--- src/rtl/rv_pkg.sv ---
// Shared RV32I pipeline constants used by the fetch stage.
package rv_pkg;

    localparam int XLEN = 32;
    localparam logic [XLEN-1:0] RESET_PC  = 32'h0000_0000;
    localparam logic [XLEN-1:0] NOP_INSTR = 32'h0000_0013;
    localparam logic [XLEN-1:0] PC_STEP   = 32'h0000_0004;
    // Redirect targets are forced onto a word boundary.
    localparam logic [XLEN-1:0] WORD_MASK = 32'hFFFF_FFFC;

endpackage

--- src/rtl/pc_reg.sv ---
// Program-counter register: reset, redirect, stall and sequential-advance priority.
module pc_reg
    import rv_pkg::*;
#(
    parameter logic [XLEN-1:0] RESET_PC = rv_pkg::RESET_PC
) (
    input  logic            clk,
    input  logic            rst,
    input  logic            stallF,
    input  logic            pcSrcE,
    input  logic [XLEN-1:0] pcTargetE,
    output logic [XLEN-1:0] pcF,
    output logic [XLEN-1:0] pcPlus4F
);

    logic [XLEN-1:0] pcF_r;
    logic [XLEN-1:0] pcNext_s;
    logic [XLEN-1:0] pcPlus4_s;

    assign pcPlus4_s = pcF_r + PC_STEP;

    // Next-PC selection; a redirect wins over a stall so it is never lost.
    always_comb begin
        pcNext_s = pcPlus4_s;
        if (pcSrcE) begin
            pcNext_s = pcTargetE & WORD_MASK;
        end else if (stallF) begin
            pcNext_s = pcF_r;
        end else begin
            pcNext_s = pcPlus4_s;
        end
    end

    // PC state register.
    always_ff @(posedge clk) begin
        if (rst) begin
            pcF_r <= RESET_PC;
        end else begin
            pcF_r <= pcNext_s;
        end
    end

    assign pcF      = pcF_r;
    assign pcPlus4F = pcPlus4_s;

endmodule

--- src/rtl/fetch_stage.sv ---
// RV32I instruction-fetch stage: PC, IF/ID pipeline register and debug event counters.
module fetch_stage
    import rv_pkg::*;
#(
    parameter logic [XLEN-1:0] RESET_PC  = rv_pkg::RESET_PC,
    parameter logic [XLEN-1:0] NOP_INSTR = rv_pkg::NOP_INSTR
) (
    input  logic            clk,
    input  logic            rst,
    input  logic            StallF,
    input  logic            StallD,
    input  logic            FlushD,
    input  logic            PCSrc_E,
    input  logic [XLEN-1:0] PCTarget_E,
    output logic [XLEN-1:0] imem_addr,
    input  logic [XLEN-1:0] imem_rdata,
    output logic [XLEN-1:0] InstrD,
    output logic [XLEN-1:0] PCD,
    output logic [XLEN-1:0] PCPlus4D,
    output logic            ValidD,
    output logic [XLEN-1:0] cnt_fetch,
    output logic [XLEN-1:0] cnt_stall,
    output logic [XLEN-1:0] cnt_flush
);

    logic [XLEN-1:0] pcF_s;
    logic [XLEN-1:0] pcPlus4F_s;
    logic [XLEN-1:0] instrD_r;
    logic [XLEN-1:0] pcD_r;
    logic [XLEN-1:0] pcPlus4D_r;
    logic            validD_r;
    logic [XLEN-1:0] cntFetch_r;
    logic [XLEN-1:0] cntStall_r;
    logic [XLEN-1:0] cntFlush_r;
    logic            loadD_s;

    pc_reg #(
        .RESET_PC (RESET_PC)
    ) u_pc_reg (
        .clk       (clk),
        .rst       (rst),
        .stallF    (StallF),
        .pcSrcE    (PCSrc_E),
        .pcTargetE (PCTarget_E),
        .pcF       (pcF_s),
        .pcPlus4F  (pcPlus4F_s)
    );

    assign loadD_s = ~FlushD & ~StallD;

    // IF/ID register; a flush bubbles even when Decode is stalled.
    always_ff @(posedge clk) begin
        if (rst || FlushD) begin
            instrD_r   <= NOP_INSTR;
            pcD_r      <= 32'h0000_0000;
            pcPlus4D_r <= 32'h0000_0000;
            validD_r   <= 1'b0;
        end else if (StallD) begin
            instrD_r   <= instrD_r;
            pcD_r      <= pcD_r;
            pcPlus4D_r <= pcPlus4D_r;
            validD_r   <= validD_r;
        end else begin
            instrD_r   <= imem_rdata;
            pcD_r      <= pcF_s;
            pcPlus4D_r <= pcPlus4F_s;
            validD_r   <= 1'b1;
        end
    end

    // Free-running, wrapping performance counters; several may step together.
    always_ff @(posedge clk) begin
        if (rst) begin
            cntFetch_r <= 32'h0000_0000;
            cntStall_r <= 32'h0000_0000;
            cntFlush_r <= 32'h0000_0000;
        end else begin
            cntFetch_r <= loadD_s ? cntFetch_r + 32'h0000_0001 : cntFetch_r;
            cntStall_r <= StallF  ? cntStall_r + 32'h0000_0001 : cntStall_r;
            cntFlush_r <= FlushD  ? cntFlush_r + 32'h0000_0001 : cntFlush_r;
        end
    end

    assign imem_addr = pcF_s;
    assign InstrD    = instrD_r;
    assign PCD       = pcD_r;
    assign PCPlus4D  = pcPlus4D_r;
    assign ValidD    = validD_r;
    assign cnt_fetch = cntFetch_r;
    assign cnt_stall = cntStall_r;
    assign cnt_flush = cntFlush_r;

endmodule

--- config.mk ---
export PLATFORM = ihp-sg13g2
export DESIGN_NAME = fetch_stage
export DESIGN_NICKNAME = d
export VERILOG_FILES = /design/src/rtl/rv_pkg.sv /design/src/rtl/pc_reg.sv /design/src/rtl/fetch_stage.sv
export SDC_FILE = /design/constraint.sdc
export NUM_CORES = 1
export LEC_CHECK = 0
export BUFFER_PORTS_ARGS = -buffer_cell sg13g2_buf_4
export CAP_MARGIN = 20
export CORE_AREA = 25 25 178 257
export CTS_CLUSTER_SIZE = 8
export DETAILED_ROUTE_END_ITERATION = 10
export DIE_AREA = 0 0 203 282
export GPL_TIMING_DRIVEN = 0
export MAX_ROUTING_LAYER = Metal4
export PLACE_DENSITY = 0.86
export SETUP_SLACK_MARGIN = 0.3
export SYNTH_ARGS = -nofsm -noshare
export SYNTH_HDL_FRONTEND = slang
export SYNTH_SLANG_ARGS = --single-unit
--- constraint.sdc ---
create_clock -name clk -period 2.2 [get_ports clk]
set_input_delay 0.44 -clock clk [delete_from_list [all_inputs] [get_ports clk]]
set_output_delay 0.44 -clock clk [all_outputs]
set_load 0.01 [all_outputs]
==> out/summary.txt, run 1 <==
status - complete, no violations
top-area cell type share of the netlist area - 0.529
Post-layout nets - 1870
gr usage total - 0.160
P per Cell Area - 334 nW/um2
I/O pin total - 295
critical path peak fanout - 8
Routability Congestion - 0.726
Fmax - 566 MHz
clk sinks - 219
Ant. Diodes - 0
CP Depth - 10
1st-iter DRT viols - 676
Slew @ Worst Pin - 0.371 ns
crit-path cells - and4_1, buf_4, and4_1, buf_8, buf_1, nand4_1, buf_4, buf_1, or3_1, a21oi_1
post-synthesis sequential area ratio - 0.529
Final Util - 0.809
Clock Tree Root - buf_8
Max VDD drop - 0.00502 V
Metal3 wire length - 20700 um
WP data arrival - 1.93 ns
family with the most delay on the worst path - simple AND/OR/NAND/NOR gates
ranking of synthesized cells by area - dfrbpq_1 (53%), nand2_1 (6.8%), a21oi_1 (5.9%)
Critical path origin - cnt_flush[1]$_SDFFE_PP0P_
CTS Buf Count - 33
P_leak - 626 nW
initial antenna violation count - 0
Worst Hold Class - reg2reg
largest net degree at the start of global routing - 9
WS Path Type - reg2reg
Die ar. - 57200 um2
Hold-fix buffers, CTS - 0
Via density - 5.59
Worst slew margin - 0.852
Residual DRC - 0
pins over their fanout limit - 0
later-pin clock latency in the skew report - 0.30 ns
number of global-route vias before repair - 9900
final setup TNS - 0 ns
worst path bufs/invs - 5
final setup fails - 0
syn_area_per_cell - 17.0 um2
Reg-to-Reg Start - cnt_flush[1]$_SDFFE_PP0P_
synthesis-to-finish area growth - 37.6%
post-detailed-route count of antenna-violating nets - 0
Final Max Tran Viols - 0
Worst setup EP type - register
total grt overflow - 0
placed wire-length estimate - 42400 um
fin crit period - 1.77 ns
Routed WL per cell - 28.4 um
Worst Skew - 0.00952 ns
Required @ worst endpoint - 2.36 ns
most common cell in the netlist - dfrbpq_1
Worst Setup EP - cnt_flush[23]$_SDFFE_PP0P_
CP peak stage delay - 0.23 ns
Core Footprint - 34500 um2
Metal4 wire length - 1660 um
Yosys cell types - 31
max_cap viols - 0
CTS Buffer Depth - 3
first drt pass iteration count - 5
FF-to-FF setup slack - 0.43 ns
n_taps - 0
H-tree Lvls - 2
wire length on Metal2 - 28600 um
first-pass GRT wire length - 76100 um
fin crit share - 0.804
RSZ-0062 raised after global routing - no
Worst Reg-to-Reg Cells - 10
setup bufs post-CTS - 0
hold depth - 2
routed vias - 10100
DIE HEIGHT - 282 um
drt total wl - 51000 um
Synth top cells by count - dfrbpq_1 (219), nand2_1 (189), a21oi_1 (132), nor2_1 (108), xor2_1 (75)
mapped cell area - 20300 um2
post-synthesis instance total - 1194
starting density of the core - 0.588
input/output buffers - 282
CTS resizes - 0
CTS clk-pin slew, worst paths - 0.03 ns
FILL cells - 1371
proportion of layout cells with a drive suffix above 1 - 0.211
CP startpoint kind - register
CTS tree - built
CP max-delay cell - dfrbpq_1
Synth area leader - dfrbpq_1
die width - 203 um
FP Rows - 60
Top FF cell, synth - dfrbpq_1
Seq cells post-synth - 219
Synth Warn # - 1
Final Hold Viols - 0
r2r endpoint - cnt_flush[23]$_SDFFE_PP0P_
[worst reg2reg max path, delay by kind of cell, from the launching register on]
family | cells | stage delay, ns
AO/OA/AOI/OAI | 1 | 0.07
flip-flops | 1 | 0.23
AND/OR/NAND/NOR | 4 | 0.72
buffers and inverters | 5 | 0.61
[logic make-up after synthesis]
kind of cell           after synthesis  synth area share
XOR/XNOR                           128            0.0916
multiplexers                         5           0.00447
other                                2          0.000715
AND/OR/NAND/NOR                    505             0.221
buffers and inverters              138            0.0656
flip-flops                         219             0.529
AO/OA/AOI/OAI                      197            0.0882
[state kept, by name, indices dropped and copies added (netlist names)]
name,cells
cnt_flush,32
u_pc_reg.pcF,30
ValidD,1
PCD,30
PCPlus4D,30
cnt_fetch,32
InstrD,32
cnt_stall,32
[metal layers]
layer / vias up / share of wire / track usage
Metal5: - / 0 / -
Metal4: 0 / 0.033 / 0.00242
Metal2: 4674 / 0.56 / 0.315
Metal1: 5154 / - / -
Metal3: 234 / 0.41 / 0.163
[final cells by class]
type	count	area (um2)	area share
tie	225	1630	0.0585
timing repair buffer	348	4570	0.164
buffer	116	1210	0.0434
inverter	22	120	0.00429
sequential	219	10700	0.384
multi-input combinational	835	8220	0.294
clock buffer	34	1430	0.0513
[power by group]
part	internal (mW)	total (mW)	switching [mW]
combinational	0.255	0.588	0.333
clock	2.07	3.20	1.13
sequential	5.50	5.54	0.0441
[through the flow]
step                hold slack, ns  setup WS [ns]  std cells  instance area [um2]  power (mW)
floorplan                    0.298          0.683       1417                21900        5.85
global placement             0.285          0.530       1699                26000        6.12
detailed placement           0.291          0.191       1765                26500        6.16
CTS                          0.299          0.439       1799                27900        9.33
global route                 0.297          0.322       1799                27900        9.53
finish                       0.302          0.432       1799                27900        9.33
[cells in the final DEF (no fill, tap or decap), drive strengths merged, types with 5 or more instances in the layout]
master,synthesis,final
o21ai,64,64
nor3,25,25
and4,12,12
nand4,45,45
nor4,17,17
dfrbpq,219,219
tiehi,1,219
nand3,47,47
buf,116,498
a21oi,132,132
and2,27,27
nand2,190,190
inv,22,22
nor2b,8,8
xnor2,53,53
and3,6,6
xor2,75,75
nor2,108,108
tielo,1,6
mux2,5,5
or3,12,12
[worst min path at each step]
stage	from	end	slack [ns]
CTS	InstrD[26]$_SDFFE_PP0N_	InstrD[26]$_SDFFE_PP0N_	0.30
global route	PCTarget_E[7]	u_pc_reg.pcF[7]$_SDFFE_PP0P_	0.30
global placement	InstrD[26]$_SDFFE_PP0N_	InstrD[26]$_SDFFE_PP0N_	0.28
detailed placement	InstrD[26]$_SDFFE_PP0N_	InstrD[26]$_SDFFE_PP0N_	0.29
floorplan	InstrD[26]$_SDFFE_PP0N_	InstrD[26]$_SDFFE_PP0N_	0.30
finish	InstrD[5]$_SDFFE_PP0N_	InstrD[5]$_SDFFE_PP0N_	0.30
No activity file was read; power rests on OpenSTA's default activity.
==> inputs of run 2 (changes only) <==
Settings changed: ABC_AREA from default to 1, PLACE_DENSITY 0.86 to 0.8.
Clock period 2.2 ns to 1.7 ns, I/O delays scaled along.
==> run 2 against run 1 <==
  * Die area unchanged
  * Flip-flop and latch count unchanged
  * The flow now finishes with violations (setup timing)
  * Hold slack worse by 0.091 ns
  * Non-clock buffer count up 302
  * Critical path depth up 21
  * Synthesized area down 9.6%
  * Final cell count up 16%
  * Sequential share of layout area down 2.4 points
  * Synthesized cell count down 4.9%
==> out/summary.txt, run 2 <==
Synth area leader - dfrbpq_1
I/O pin total - 295
Final Max Tran Viols - 0
Fmax - 382 MHz
hold path endpoint - InstrD[26]$_SDFFE_PP0N_
P per Cell Area - 408 nW/um2
FF+latch area - 10800 um2
fin crit share - 1.54
Routability Congestion - 0.716
post-synthesis instance total - 1136
drt total wl - 66000 um
H-tree Lvls - 2
Max VDD drop - 0.0147 V
number of global-route vias before repair - 11200
status - finished, violations left
pins over their fanout limit - 0
routed vias - 12300
Required @ worst endpoint - 1.87 ns
synthesis-to-finish area growth - 62.9%
critical path peak fanout - 3
P_leak - 581 nW
CP dominant cell by count - buf_2
r2r endpoint - u_pc_reg.pcF[8]$_SDFFE_PP0P_
Yosys cell types - 32
post-detailed-route count of antenna-violating nets - 0
Synth top cells by count - dfrbpq_1 (219), inv_1 (159), a21oi_1 (122), nor2_1 (120)
DIE HEIGHT - 282 um
initial antenna violation count - 0
Worst Reg-to-Reg Cells - 31
final setup fails - 93
hold depth - 3
dpl ws - -1.12 ns
Worst slew margin - 0.884
Via density - 5.85
Worst Hold Class - in2reg
hold_sp - imem_rdata[26]
Clock Tree Root - buf_8
n_taps - 0
mapped cell area - 18300 um2
ranking of synthesized cells by area - dfrbpq_1 (58%), a21oi_1 (6.0%), nor2_1 (4.7%)
CP max-delay cell - dfrbpq_2
starting density of the core - 0.531
placed wire-length estimate - 39100 um
later-pin clock latency in the skew report - 0.30 ns
first-pass GRT wire length - 86700 um
die width - 203 um
post-synthesis sequential area ratio - 0.585
WS Path Type - reg2reg
Final Hold Viols - 0
fin crit period - 2.62 ns
top-area cell type share of the netlist area - 0.585
input/output buffers - 282
Reg-to-Reg Start - u_pc_reg.pcF[2]$_SDFFE_PP0P_
Worst setup EP type - register
CP peak stage delay - 0.20 ns
failing checks - setup timing
FF-to-FF setup slack - -0.92 ns
FP Rows - 60
RSZ-0062 raised after global routing - yes
proportion of layout cells with a drive suffix above 1 - 0.321
Residual DRC - 0
Core Footprint - 34500 um2
Post-layout nets - 2166
gr usage total - 0.183
largest net degree at the start of global routing - 9
Slew @ Worst Pin - 0.292 ns
CTS Buf Count - 33
1st-iter DRT viols - 1035
CP startpoint kind - register
CTS tree - built
Synth Warn # - 1
CTS Buffer Depth - 3
total grt overflow - 0
CP Depth - 31
clk sinks - 219
Ant. Diodes - 0
worst path bufs/invs - 24
family with the most delay on the worst path - buffers and inverters
Routed WL per cell - 31.5 um
WP data arrival - 2.79 ns
max_cap viols - 0
FILL cells - 1072
most common cell after layout, fill and taps aside - buf_1
Seq cells post-synth - 219
Top FF cell, synth - dfrbpq_1
fin worst setup slack - -0.920 ns
first drt pass iteration count - 5
Die ar. - 57200 um2
DP Cell Count - 1693
Multi-input gate area - 6980 um2
Worst Skew - 0.00969 ns
most common cell in the netlist - dfrbpq_1
syn_area_per_cell - 16.1 um2
CTS clk-pin slew, worst paths - 0.03 ns
non-filler cells, final - 2095
most frequent cells in the layout - buf_1 (377), buf_4 (284), tiehi (219)
run 2: changes by cell type in the layout (fill, tap and decap cells not counted), moves of 49 or more:
cell / previous run / this run
xor2_1: 75 / 3
inv_1: 22 / 131
nor2_2: 0 / 50
buf_2: 15 / 90
nand2_2: 1 / 51
nand2_1: 189 / 52
nor3_2: 1 / 50
buf_1: 136 / 377
run 2: what timing repair did:
item	in CTS	in global routing
setup endpoints to repair	85	127
setup buffers	322	46
pin swaps	65	59
resized for setup	91	166
hold buffers	0	0
run 2: cell type report:
cell class / count / share of cell area
Buffer: 64 / 0.0192
Clock buffer: 34 / 0.0480
Timing Repair Buffer: 702 / 0.251
Multi-Input combinational cell: 688 / 0.234
Sequential cell: 219 / 0.360
Tie cell: 225 / 0.0547
Inverter: 163 / 0.0332
run 2: cell families (layout without fill, tap and decap cells):
family	count (synthesis)	after routing	share of synthesized area
buffers and inverters	227	963	0.0765
AOI/OAI and AO/OA	251	251	0.128
other	2	225	0.000791
and+or+nand+nor	419	419	0.195
xor gates and xnor gates	18	18	0.0142
DFF	219	219	0.585
run 2: worst max path at each step:
stage	start	endpoint
after floorplan	u_pc_reg.pcF[2]$_SDFFE_PP0P_	u_pc_reg.pcF[31]$_SDFFE_PP0P_
after global placement	u_pc_reg.pcF[2]$_SDFFE_PP0P_	u_pc_reg.pcF[29]$_SDFFE_PP0P_
after detailed placement	u_pc_reg.pcF[2]$_SDFFE_PP0P_	u_pc_reg.pcF[29]$_SDFFE_PP0P_
after CTS	u_pc_reg.pcF[2]$_SDFFE_PP0P_	u_pc_reg.pcF[30]$_SDFFE_PP0P_
after global routing	u_pc_reg.pcF[2]$_SDFFE_PP0P_	u_pc_reg.pcF[8]$_SDFFE_PP0P_
final	u_pc_reg.pcF[2]$_SDFFE_PP0P_	u_pc_reg.pcF[8]$_SDFFE_PP0P_
run 2: stage by stage:
step | hold slack, ns | cell area, um2 | power [mW] | utilization | setup TNS (ns)
2_1_floorplan | 0.292 | 20300 | 7.56 | - | -9.94
3_3_place_gp | 0.278 | 24400 | 7.91 | 0.706 | -26.30
3_5_place_dp | 0.284 | 24700 | 7.96 | 0.717 | -30.57
4_1_cts | 0.186 | 28900 | 12.1 | 0.836 | -24.69
5_1_grt | 0.188 | 29900 | 12.4 | 0.866 | -57.08
6_report | 0.210 | 29900 | 12.2 | 0.866 | -46.94
run 2: per-layer routing:
metal	global-route usage	share of wire	vias to the layer above	wire (um)
Metal2	0.351	0.49	5723	32300
Metal1	-	-	5612	-
Metal4	0.0131	0.12	0	7910
Metal5	-	0	-	0
Metal3	0.184	0.39	925	25900
run 2: worst register-to-register path: cells and delay by family, from the launching register on:
kind	cells	stage delay [ns]
buf+inv	24	1.61
simple gates	5	0.46
flops	1	0.20
xor+xnor	1	0.11
compound gates	1	0.07
run 2: power breakdown:
group / internal (mW) / switching [mW] / total (mW)
Combinational: 0.316 / 0.467 / 0.783
Clock: 2.68 / 1.54 / 4.22
Sequential: 7.13 / 0.0654 / 7.20
Total: 10.1 / 2.07 / 12.2
==> inputs of run 3 (changes only) <==
Settings changed: CORE_AREA 25 25 178 257 to 25 25 173 249, DIE_AREA 0 0 203 282 to 0 0 198 274, PLACE_DENSITY 0.8 to 0.85, TNS_END_PERCENT from default to 30.
Clock period 1.7 ns to 3.25 ns, I/O delays scaled along.
==> run 3 against run 2 <==
  * The run now ends clean
  * Total power down 48%
  * Combinational power down 52%
  * Worst setup slack better by 1.5 ns
  * First-iteration DRC count down 41%
  * Flip-flop and latch count unchanged
  * Fmax down 2.6%
  * Cell area down 13%
  * Critical endpoint is now PCPlus4D[31]$_SDFFE_PP0N_
  * Hold slack better by 0.081 ns
  * Largest cell class unchanged
  * Final cell count down 17%
  * Core utilization down 6.4 points
  * Critical path type unchanged
  * Routed wire length down 26%
  * Register-to-register slack better by 1.5 ns
==> out/summary.txt, run 3 (synthesized netlist as in run 2, its figures left out) <==
Required @ worst endpoint - 3.43 ns
Power, Total - 6.30 mW
FF+latch area - 10700 um2
clock group share of total power - 0.343
status - complete, no violations
H-tree Lvls - 2
WP data arrival - 2.87 ns
pins over their fanout limit - 0
first drt pass iteration count - 9
Max VDD drop - 0.00763 V
P_leak - 599 nW
proportion of layout cells with a drive suffix above 1 - 0.210
Hold-fix buffers, CTS - 0
number of global-route vias before repair - 9344
CP max-delay cell - dfrbpq_1
fin crit period - 2.69 ns
Clock Tree Root - buf_8
Worst Skew - 0.0148 ns
final setup TNS - 0 ns
most common cell after layout, fill and taps aside - buf_4
I/O pin total - 295
starting density of the core - 0.568
Fmax - 372 MHz
Switching Share - 0.162
WS Path Type - reg2reg
max_cap viols - 0
P_sw - 1.02 mW
Ant. Diodes - 0
DIE HEIGHT - 274 um
routed vias - 9551
Worst slew margin - 0.893
FILL cells - 1315
most frequent cells in the layout - buf_4 (285), dfrbpq_1 (219), tiehi (219)
n_taps - 0
gr usage total - 0.162
Worst setup EP type - register
CP startpoint kind - register
Slew @ Worst Pin - 0.268 ns
dpl ws - 0.316 ns
CTS Buffer Depth - 3
Routability Congestion - 0.759
die width - 198 um
critical path peak fanout - 6
P per Cell Area - 243 nW/um2
Core Footprint - 32300 um2
synthesis-to-finish area growth - 41.1%
Final Max Tran Viols - 0
Die ar. - 54300 um2
crit-path cells - nand2_2, nor3_2, nand4_1, nor3_2, nand4_1, buf_4, nor3_2, nand4_1, buf_4, nor3_2, nand3_1, nor3_2, nand3_1, nand2_1, nand2_2, nor2_1, nor2_2
CP peak stage delay - 0.28 ns
fin worst setup slack - 0.561 ns
total grt overflow - 0
post-detailed-route count of antenna-violating nets - 0
input/output buffers - 282
CTS clk-pin slew, worst paths - 0.03 ns
FP Rows - 58
Routed WL per cell - 28.4 um
drt total wl - 49100 um
Comb pwr share - 0.059
Final Hold Viols - 0
CP dominant cell by count - nor3_2
first-pass GRT wire length - 72000 um
Via density - 5.52
1st-iter DRT viols - 609
fin crit share - 0.827
Worst Hold Slack - 0.291 ns
Worst Hold Class - reg2reg
family with the most delay on the worst path - simple AND/OR/NAND/NOR gates
Final Util - 0.801
initial antenna violation count - 0
CTS tree - built
worst path bufs/invs - 2
Residual DRC - 0
largest net degree at the start of global routing - 9
Post-layout nets - 1801
RSZ-0062 raised after global routing - yes
Pint - 5.28 mW
final setup fails - 0
Seq pwr share - 0.597
placed wire-length estimate - 40500 um
later-pin clock latency in the skew report - 0.30 ns
clk sinks - 219
CTS Buf Count - 33
Multi-input gate area - 6200 um2
run 3: cell types whose count changed in the layout (fill, tap and decap cells not counted), moves of 22 or more:
cell / delta
buf_1: -264
buf_2: -88
nor2_1: +42
nor2_2: -42
nand2_1: +40
nand2_2: -40
nor3_1: +40
nor3_2: -40
inv_1: +28
a21oi_1: +22
a21oi_2: -22
inv_2: -22
run 3: worst register-to-register path, stage delays in order, from the launching register on:
cell	delay, ns
dfrbpq_1	0.28
nand2_2	0.12
nor3_2	0.14
nand4_1	0.18
nor3_2	0.19
nand4_1	0.14
buf_4	0.12
nor3_2	0.18
nand4_1	0.15
buf_4	0.13
nor3_2	0.18
nand3_1	0.20
nor3_2	0.17
nand3_1	0.15
nand2_1	0.07
nand2_2	0.06
nor2_1	0.08
nor2_2	0.04
run 3: routing by layer:
layer,up-vias,track usage,routed length [um],share of wire
Metal5,-,-,0,0
Metal4,0,0.00984,2970,0.060
Metal3,349,0.161,19500,0.40
Metal2,4333,0.315,26600,0.54
Metal1,4869,-,-,-
run 3: worst paths after layout:
path | slack, ns | end | startpoint | cells after the start
worst max-delay path | 0.56 | PCPlus4D[31]$_SDFFE_PP0N_ | u_pc_reg.pcF[2]$_SDFFE_PP0P_ | 17
worst max register to register | 0.56 | PCPlus4D[31]$_SDFFE_PP0N_ | u_pc_reg.pcF[2]$_SDFFE_PP0P_ | 17
worst min register to register | 0.29 | cnt_fetch[31]$_SDFFE_PP0P_ | cnt_fetch[31]$_SDFFE_PP0P_ | 1
worst min-delay path | 0.29 | cnt_fetch[31]$_SDFFE_PP0P_ | cnt_fetch[31]$_SDFFE_PP0P_ | 1
run 3: final cells by class:
cell class	instances	area share
multi-input combinational	688	0.239
clock buffer	34	0.0554
inverter	163	0.0347
tie	225	0.0631
timing repair buffer	337	0.174
sequential	219	0.414
buffer	64	0.0195
run 3: through the flow:
stage / instance area (um2) / std cells
CTS: 25900 / 1727
global placement: 24100 / 1641
floorplan: 20000 / 1359
detailed placement: 24400 / 1693
global route: 25900 / 1730
finish: 25900 / 1730
run 3: timing repair:
action / CTS / global route
endpoints found under the setup margin: 0 / 8
gates resized for setup: 0 / 0
setup buffers: 0 / 3
run 3: power by group through the flow:
stage	sequential [mW]	combinational [mW]	clock, mW
finish	3.77	0.374	2.16
floorplan	3.80	0.147	0
global placement	3.79	0.338	0
global route	3.77	0.411	2.27
detailed placement	3.79	0.364	0
CTS	3.76	0.370	2.17
